[config.mk]
export PLATFORM = ihp-sg13g2
export DESIGN_NAME = multi_cycle_processor_flat
export DESIGN_NICKNAME = d
export VERILOG_FILES = /design/src/rtl/multi_cycle_processor_if.sv /design/src/rtl/multi_cycle_processor.sv /design/src/flat_wrapper.sv
export SDC_FILE = /design/constraint.sdc
export NUM_CORES = 2
export LEC_CHECK = 0
export ABC_AREA = 0
export BUFFER_PORTS_ARGS = -buffer_cell sg13g2_buf_2
export CORE_ASPECT_RATIO = 0.5
export CORE_UTILIZATION = 68
export CTS_BUF_LIST = sg13g2_buf_16
export CTS_CLUSTER_DIAMETER = 80
export CTS_CLUSTER_SIZE = 6
export DETAILED_ROUTE_END_ITERATION = 6
export GPL_ROUTABILITY_DRIVEN = 0
export PLACE_DENSITY = 0.88
export SYNTH_ARGS = -nofsm -noshare
export SYNTH_HDL_FRONTEND = slang
export SYNTH_SLANG_ARGS = --single-unit
[constraint.sdc]
create_clock -name clk -period 4.5 [get_ports clk]
set_input_delay 0.225 -clock clk [delete_from_list [all_inputs] [get_ports clk]]
set_output_delay 0.225 -clock clk [all_outputs]
set_load 0.01 [all_outputs]
[src/rtl/multi_cycle_processor_if.sv]
// multi_cycle_processor_if: shared instruction/data memory port with req/ready handshake
interface multi_cycle_processor_if #(parameter int ADDR_W = 32);
  logic req;
  logic we;
  logic ready;
  logic [ADDR_W-1:0] addr;
  logic [31:0] wdata;
  logic [31:0] rdata;
  modport master(output req, we, addr, wdata, input rdata, ready);
  modport slave(input req, we, addr, wdata, output rdata, ready);
endinterface

[src/rtl/multi_cycle_processor.sv]
// multi_cycle_processor: multicycle RV32 subset core on one shared memory port; halts on illegal or misaligned ops
module multi_cycle_processor #(
  parameter logic [31:0] RESET_PC = 32'h0000_0000,
  parameter int ADDR_W = 32,
  parameter bit BNE_EN = 1'b0
) (
  input  logic clk,
  input  logic rst,
  multi_cycle_processor_if.master mem,
  output logic instr_retired,
  output logic halted
);
  localparam logic [6:0] OP_LW = 7'b0000011, OP_SW = 7'b0100011, OP_R = 7'b0110011,
                         OP_I = 7'b0010011, OP_BR = 7'b1100011, OP_JAL = 7'b1101111;
  typedef enum logic [3:0] {
    FETCH, DECODE, MEMADR, MEMREAD, MEMWB, MEMWRITE, EXEC_R, EXEC_I, ALUWB, BRANCH, JAL, HALT
  } state_t;
  state_t state, next;
  logic [31:0] pc, old_pc, ir, a, b, alu_out, mdr;
  logic [31:0] rf [32];
  logic [31:0] imm, src_b, alu_res, sum_adr, tgt, addr_full;
  logic [6:0] op;
  logic [2:0] f3;
  logic [4:0] rs1, rs2, rd;
  logic done, taken, legal_alu, sub;
  assign op = ir[6:0];
  assign f3 = ir[14:12];
  assign rd = ir[11:7];
  assign rs1 = ir[19:15];
  assign rs2 = ir[24:20];
  assign done = mem.req & mem.ready;
  assign legal_alu = f3 == 3'b000 || f3 == 3'b111 || f3 == 3'b110 || f3 == 3'b010;
  always_comb begin
    imm = op == OP_SW ? {{20{ir[31]}}, ir[31:25], ir[11:7]} :
          op == OP_BR ? {{19{ir[31]}}, ir[31], ir[7], ir[30:25], ir[11:8], 1'b0} :
          op == OP_JAL ? {{11{ir[31]}}, ir[31], ir[19:12], ir[20], ir[30:21], 1'b0} :
          {{20{ir[31]}}, ir[31:20]};
    src_b = state == EXEC_R ? b : imm;
    sub = state == EXEC_R && ir[30] && f3 == 3'b000;
    alu_res = f3 == 3'b111 ? a & src_b :
              f3 == 3'b110 ? a | src_b :
              f3 == 3'b010 ? {31'b0, $signed(a) < $signed(src_b)} :
              sub ? a - src_b : a + src_b;
    sum_adr = a + imm;
    tgt = old_pc + imm;
    taken = f3[0] ? a != b : a == b;
    addr_full = state == FETCH ? pc : alu_out;
  end
  always_comb begin
    next = state;
    case (state)
      FETCH:    next = done ? DECODE : FETCH;
      DECODE:   next = (op == OP_LW || op == OP_SW) && f3 == 3'b010 ? MEMADR :
                       op == OP_R && legal_alu ? EXEC_R :
                       op == OP_I && legal_alu ? EXEC_I :
                       op == OP_BR && (f3 == 3'b000 || (BNE_EN && f3 == 3'b001)) ? BRANCH :
                       op == OP_JAL ? JAL : HALT;
      MEMADR:   next = sum_adr[1:0] != 2'b00 ? HALT : op == OP_LW ? MEMREAD : MEMWRITE;
      MEMREAD:  next = done ? MEMWB : MEMREAD;
      MEMWB:    next = FETCH;
      MEMWRITE: next = done ? FETCH : MEMWRITE;
      EXEC_R:   next = ALUWB;
      EXEC_I:   next = ALUWB;
      ALUWB:    next = FETCH;
      BRANCH:   next = taken && tgt[1:0] != 2'b00 ? HALT : FETCH;
      JAL:      next = tgt[1:0] != 2'b00 ? HALT : ALUWB;
      default:  next = HALT;
    endcase
  end
  always_ff @(posedge clk) begin
    if (!rst) begin
      state <= FETCH;
      pc <= RESET_PC;
      old_pc <= '0;
      ir <= '0;
      a <= '0;
      b <= '0;
      alu_out <= '0;
      mdr <= '0;
      for (int i = 0; i < 32; i++) rf[i] <= '0;
    end else begin
      state <= next;
      if (state == FETCH && done) begin
        ir <= mem.rdata;
        old_pc <= pc;
        pc <= pc + 32'd4;
      end
      if (state == DECODE) begin
        a <= rf[rs1];
        b <= rf[rs2];
      end
      if (state == MEMADR) alu_out <= sum_adr;
      if (state == MEMREAD && done) mdr <= mem.rdata;
      if (state == EXEC_R || state == EXEC_I) alu_out <= alu_res;
      if (state == JAL) alu_out <= old_pc + 32'd4;
      if ((state == JAL || (state == BRANCH && taken)) && tgt[1:0] == 2'b00) pc <= tgt;
      if ((state == ALUWB || state == MEMWB) && rd != 5'd0) rf[rd] <= state == ALUWB ? alu_out : mdr;
    end
  end
  assign mem.req = rst && (state == FETCH || state == MEMREAD || state == MEMWRITE);
  assign mem.we = rst && state == MEMWRITE;
  assign mem.addr = rst ? addr_full[ADDR_W-1:0] : '0;
  assign mem.wdata = rst ? b : '0;
  assign halted = rst && state == HALT;
  assign instr_retired = rst && (state == MEMWB || state == ALUWB || (state == MEMWRITE && done) ||
                                 (state == BRANCH && !(taken && tgt[1:0] != 2'b00)));
endmodule

[src/flat_wrapper.sv]
// flat-port wrapper written by rule: the top's interface ports become plain ports
module multi_cycle_processor_flat 
#(
  parameter logic [31:0] RESET_PC = 32'h0000_0000,
  parameter int ADDR_W = 32,
  parameter bit BNE_EN = 1'b0
)
  (clk, rst, instr_retired, halted, mem_req, mem_we, mem_addr, mem_wdata, mem_rdata, mem_ready);
  multi_cycle_processor_if #(.ADDR_W(ADDR_W)) mem_i ();
  input  logic clk;
  input  logic rst;
  output logic instr_retired;
  output logic halted;
  output wire logic [$bits(mem_i.req)-1:0] mem_req;
  output wire logic [$bits(mem_i.we)-1:0] mem_we;
  output wire logic [$bits(mem_i.addr)-1:0] mem_addr;
  output wire logic [$bits(mem_i.wdata)-1:0] mem_wdata;
  input wire logic [$bits(mem_i.rdata)-1:0] mem_rdata;
  input wire logic [$bits(mem_i.ready)-1:0] mem_ready;
  assign mem_req = mem_i.req;
  assign mem_we = mem_i.we;
  assign mem_addr = mem_i.addr;
  assign mem_wdata = mem_i.wdata;
  assign mem_i.rdata = mem_rdata;
  assign mem_i.ready = mem_ready;
  multi_cycle_processor #(.RESET_PC(RESET_PC), .ADDR_W(ADDR_W), .BNE_EN(BNE_EN)) u_core (.clk(clk), .rst(rst), .mem(mem_i), .instr_retired(instr_retired), .halted(halted));
endmodule
==> impl_metrics.prom <==
# TYPE chip_impl_metric gauge
chip_impl_info{name="outcome",value="finished, violations left"} 1
chip_impl_info{name="violations_in_the_final_reports",value="fanout limit"} 1
chip_impl_metric{name="cts_max_level",unit=""} 5
chip_impl_metric{name="die_area",unit="sq mm"} 0.2364
chip_impl_metric{name="drc",unit=""} 0
chip_impl_metric{name="tapcell.inserted",unit=""} 0
chip_impl_info{name="cp_common_cell",value="a221oi_1"} 1
chip_impl_metric{name="dp.cells",unit=""} 9192
chip_impl_metric{name="tightest_slew",unit="ps"} 1214
chip_impl_metric{name="floorplan.initialDensity",unit="%"} 68.92
chip_impl_metric{name="drv_fanout",unit=""} 1
chip_impl_info{name="synth.cells.most_frequent",value="o21ai_1, dfrbpq_1, nand3_1"} 1
chip_impl_metric{name="cellPowerDensity",unit="mW/mm^2"} 216.7
chip_impl_metric{name="half_perimeter_wire_length_of_the_detailed_placement_result",unit="mm"} 280.3
chip_impl_metric{name="clk_path_buf_depth",unit=""} 4
chip_impl_metric{name="clock_latency",unit="ps"} 480
chip_impl_metric{name="setup_viol",unit=""} 0
chip_impl_metric{name="grt_start_max_net_pins",unit=""} 17
chip_impl_metric{name="post_drt_via_cell_ratio",unit=""} 8.536
chip_impl_metric{name="detail_route.first_pass.iterations",unit=""} 6
chip_impl_metric{name="worstPathMaxFanout",unit=""} 8
chip_impl_info{name="netlist_top_cells_area",value="dfrbpq_1, mux4_1, o21ai_1, nand3_1, buf_1"} 1
chip_impl_info{name="setup_repair_after_global_routing_missed_its_margin",value="no"} 1
chip_impl_info{name="crit_end_element",value="flip-flop"} 1
chip_impl_metric{name="timing.final.crit_period",unit="ps"} 3994
chip_impl_metric{name="final-max-slew-violation-count",unit=""} 0
chip_impl_metric{name="power.ir.vdd_worst",unit="V"} 0.007620
chip_impl_metric{name="synth.mux.area_fraction",unit="%"} 17.02
chip_impl_metric{name="antenna_found_initial",unit=""} 2
chip_impl_metric{name="gr-total-overflow",unit=""} 0
chip_impl_metric{name="synth.lib_cells_used.distinct",unit=""} 38
chip_impl_metric{name="synth_top_cell_area_share",unit="%"} 43.42
chip_impl_info{name="clock-root-buffer",value="buf_16"} 1
chip_impl_info{name="hold-path-endpoint",value="u_core.alu_out[26]"} 1
chip_impl_info{name="critical_path_class",value="reg2reg"} 1
chip_impl_metric{name="syn2layout_area_growth",unit="%"} 15.22
chip_impl_info{name="worst_r2r_startpoint",value="u_core.state[1]"} 1
chip_impl_info{name="timing.critical_path.slowest_stage_cell",value="a221oi_1"} 1
chip_impl_info{name="tritoncts",value="built"} 1
chip_impl_metric{name="rrSetupSlack",unit="ps"} 510
chip_impl_metric{name="track_usage",unit="%"} 23.91
chip_impl_metric{name="r2r_cells",unit=""} 19
chip_impl_metric{name="io_buffers",unit=""} 102
chip_impl_metric{name="first_global_vias",unit=""} 74160
chip_impl_metric{name="synth-seq-area-share",unit="%"} 43.42
chip_impl_info{name="crit_chain",value="nor2b_1, buf_1, buf_1, buf_1, nand3_1, nand2_1, a221oi_1, nand2b_1, a221oi_1, or3_1, a221oi_1, o21ai_1, a22oi_1, a21o_1, o21ai_1, o21ai_1, xnor2_1, a221oi_1, a21o_1"} 1
chip_impl_metric{name="final_layout_size_suffix_gt1_share",unit="%"} 4.236
chip_impl_metric{name="vias",unit=""} 81020
chip_impl_metric{name="synth_cells",unit=""} 7941
chip_impl_metric{name="syn_avg_cell_area",unit="sq um"} 17.28
chip_impl_metric{name="grt_first_pass_wirelength",unit="mm"} 645.8
chip_impl_info{name="rr_endpoint",value="u_core.alu_out[29]"} 1
chip_impl_metric{name="arrival",unit="ps"} 4310
chip_impl_metric{name="synth_seq_cells",unit=""} 1216
chip_impl_info{name="start_kind",value="flip-flop"} 1
chip_impl_metric{name="post_layout_instance_count_excluding_filler_cells",unit=""} 9491
chip_impl_metric{name="slew_headroom",unit="%"} 51.58
chip_impl_metric{name="synth-xor-area-share",unit="%"} 1.925
chip_impl_metric{name="floorplan.die.width",unit="um"} 670.3
chip_impl_metric{name="hold_violations",unit=""} 0
chip_impl_info{name="combinational_family_with_the_most_area_after_synthesis",value="multiplexers"} 1
chip_impl_metric{name="post_drt_wl_per_cell",unit="um"} 48.06
chip_impl_info{name="hold_class",value="in2reg"} 1
chip_impl_info{name="synth_top_cell_by_area",value="dfrbpq_1"} 1
chip_impl_metric{name="yosys.area_share.simple",unit="%"} 15.87
chip_impl_info{name="min-delay-start",value="rst"} 1
chip_impl_metric{name="clk_pin_slew",unit="ps"} 20
chip_impl_metric{name="worst_path_largest_cell_delay",unit="ps"} 510
chip_impl_metric{name="row_count",unit=""} 83
chip_impl_metric{name="overall_die_height",unit="um"} 352.6
chip_impl_metric{name="power.total",unit="uW"} 34260
chip_impl_info{name="yosys.cell_count.top_type",value="o21ai_1"} 1
chip_impl_metric{name="hold_slack",unit="ps"} 140.0
chip_impl_metric{name="synth_compound_area_share",unit="%"} 14.24
chip_impl_metric{name="wl",unit="mm"} 456.1
chip_impl_metric{name="io_pins",unit=""} 103
chip_impl_metric{name="clkSinkCount",unit=""} 1216
chip_impl_metric{name="static-leakage-power",unit="uW"} 3.867
chip_impl_metric{name="holdPathStages",unit=""} 4
chip_impl_metric{name="synth.yosys.warnings",unit=""} 1
chip_impl_info{name="synth_ff_type",value="dfrbpq_1"} 1
chip_impl_metric{name="critPathRequiredTime",unit="ps"} 4820
chip_impl_metric{name="antenna_left",unit=""} 0
chip_impl_metric{name="clock_skew",unit="ps"} 58.67
chip_impl_metric{name="fmaxAchievable",unit="MHz"} 250.4
chip_impl_metric{name="fin_crit_sh",unit="%"} 88.74
chip_impl_metric{name="setup-tns-final",unit="ps"} 0
chip_impl_metric{name="fin_nets",unit=""} 9513
chip_impl_metric{name="timing.max_cap.violations",unit=""} 0
chip_impl_metric{name="drtIter0Drc",unit=""} 12560
chip_impl_metric{name="numCtsBuffers",unit=""} 252
chip_impl_metric{name="mappedNetlistArea",unit="sq mm"} 0.1372
chip_impl_metric{name="core_area",unit="sq mm"} 0.1991
power breakdown:
part	switching, uW	internal, uW	total (uW)
Combinational	3420	2890	6310
Sequential	267	15000	15200
Clock	4210	8490	12700
Total	7900	26400	34300
final cells by class:
type | count | area, sq um
Clock inverter | 2 | 10.89
Timing Repair Buffer | 1278 | 9761
Sequential cell | 1216 | 59570
Multi-Input combinational cell | 5391 | 67320
Clock buffer | 263 | 11930
Inverter | 123 | 669.5
Tie cell | 1216 | 8825
Antenna cell | 2 | 10.89
Fill cell | 6291 | 40990
timing repair:
item,CTS,global route
setup buffers,0,0
hold endpoints to repair,63,0
hold buffers,32,0
resized for setup,0,0
cell usage in the layout, fill, tap and decap left out, types with 107 or more instances in the layout:
master       n
xnor2_1    121
inv_1      125
nor2_1     296
a21oi_1    471
tiehi     1216
mux2_1     107
mux4_1     562
buf_1     1138
nand2_1    480
nand3_1   1090
buf_2      108
nand2b_1   121
and2_1     133
buf_16     263
dfrbpq_1  1216
o21ai_1   1331
worst max-delay path: cells and delay by family (launching register included):
kind / cells / cell delay, ps
and+or+nand+nor: 5 / 910
AOI/OAI and AO/OA: 10 / 2020
DFF: 1 / 250
xor gates and xnor gates: 1 / 100
buffers and inverters: 3 / 590
per-layer routing:
layer	track usage [%]	wire length [um]	vias to the layer above
Metal4	8.667	89830	953
Metal1	-	-	32040
Metal3	34.07	180200	10520
Metal2	54.04	172400	37500
Metal5	1.665	13650	-
stage by stage:
step	worst slack (ps)	cell area (sq um)	utilization, %
6_report	506.5	158100	79.41
5_1_grt	347.0	158100	79.41
4_1_cts	732.3	158100	79.41
3_5_place_dp	762.4	145600	73.15
3_3_place_gp	873.9	145600	73.15
2_1_floorplan	1500	146000	-
worst max-delay path by stage:
| stage | from | to | depth (start not counted) |
|---|---|---|---|
| after global routing | u_core.state[2] | u_core.alu_out[29] | 17 |
| after CTS | u_core.state[1] | u_core.alu_out[29] | 19 |
| after detailed placement | u_core.state[1] | u_core.alu_out[29] | 19 |
| after floorplan | u_core.ir[5] | u_core.alu_out[26] | 25 |
| after global placement | u_core.state[1] | u_core.alu_out[29] | 19 |
| final | u_core.state[1] | u_core.alu_out[29] | 19 |
flip-flops by register name, indices dropped and copies added, names as in the netlist, 30 cells and up:
register        count
u_core.mdr         32
u_core.b           32
u_core.old_pc      30
u_core.ir          32
u_core.pc          30
u_core.a           32
u_core.alu_out     32
u_core.rf         992
kinds of logic (layout without fill, tap and decap cells):
group,Yosys count,count (layout)
DFF,1216,1216
AOI/OAI and AO/OA,2052,2052
muxes,669,669
and+or+nand+nor,2488,2488
xor gates and xnor gates,182,182
buffers and inverters,1333,1666
other,1,1218
Power figures use the tool's default switching activity.
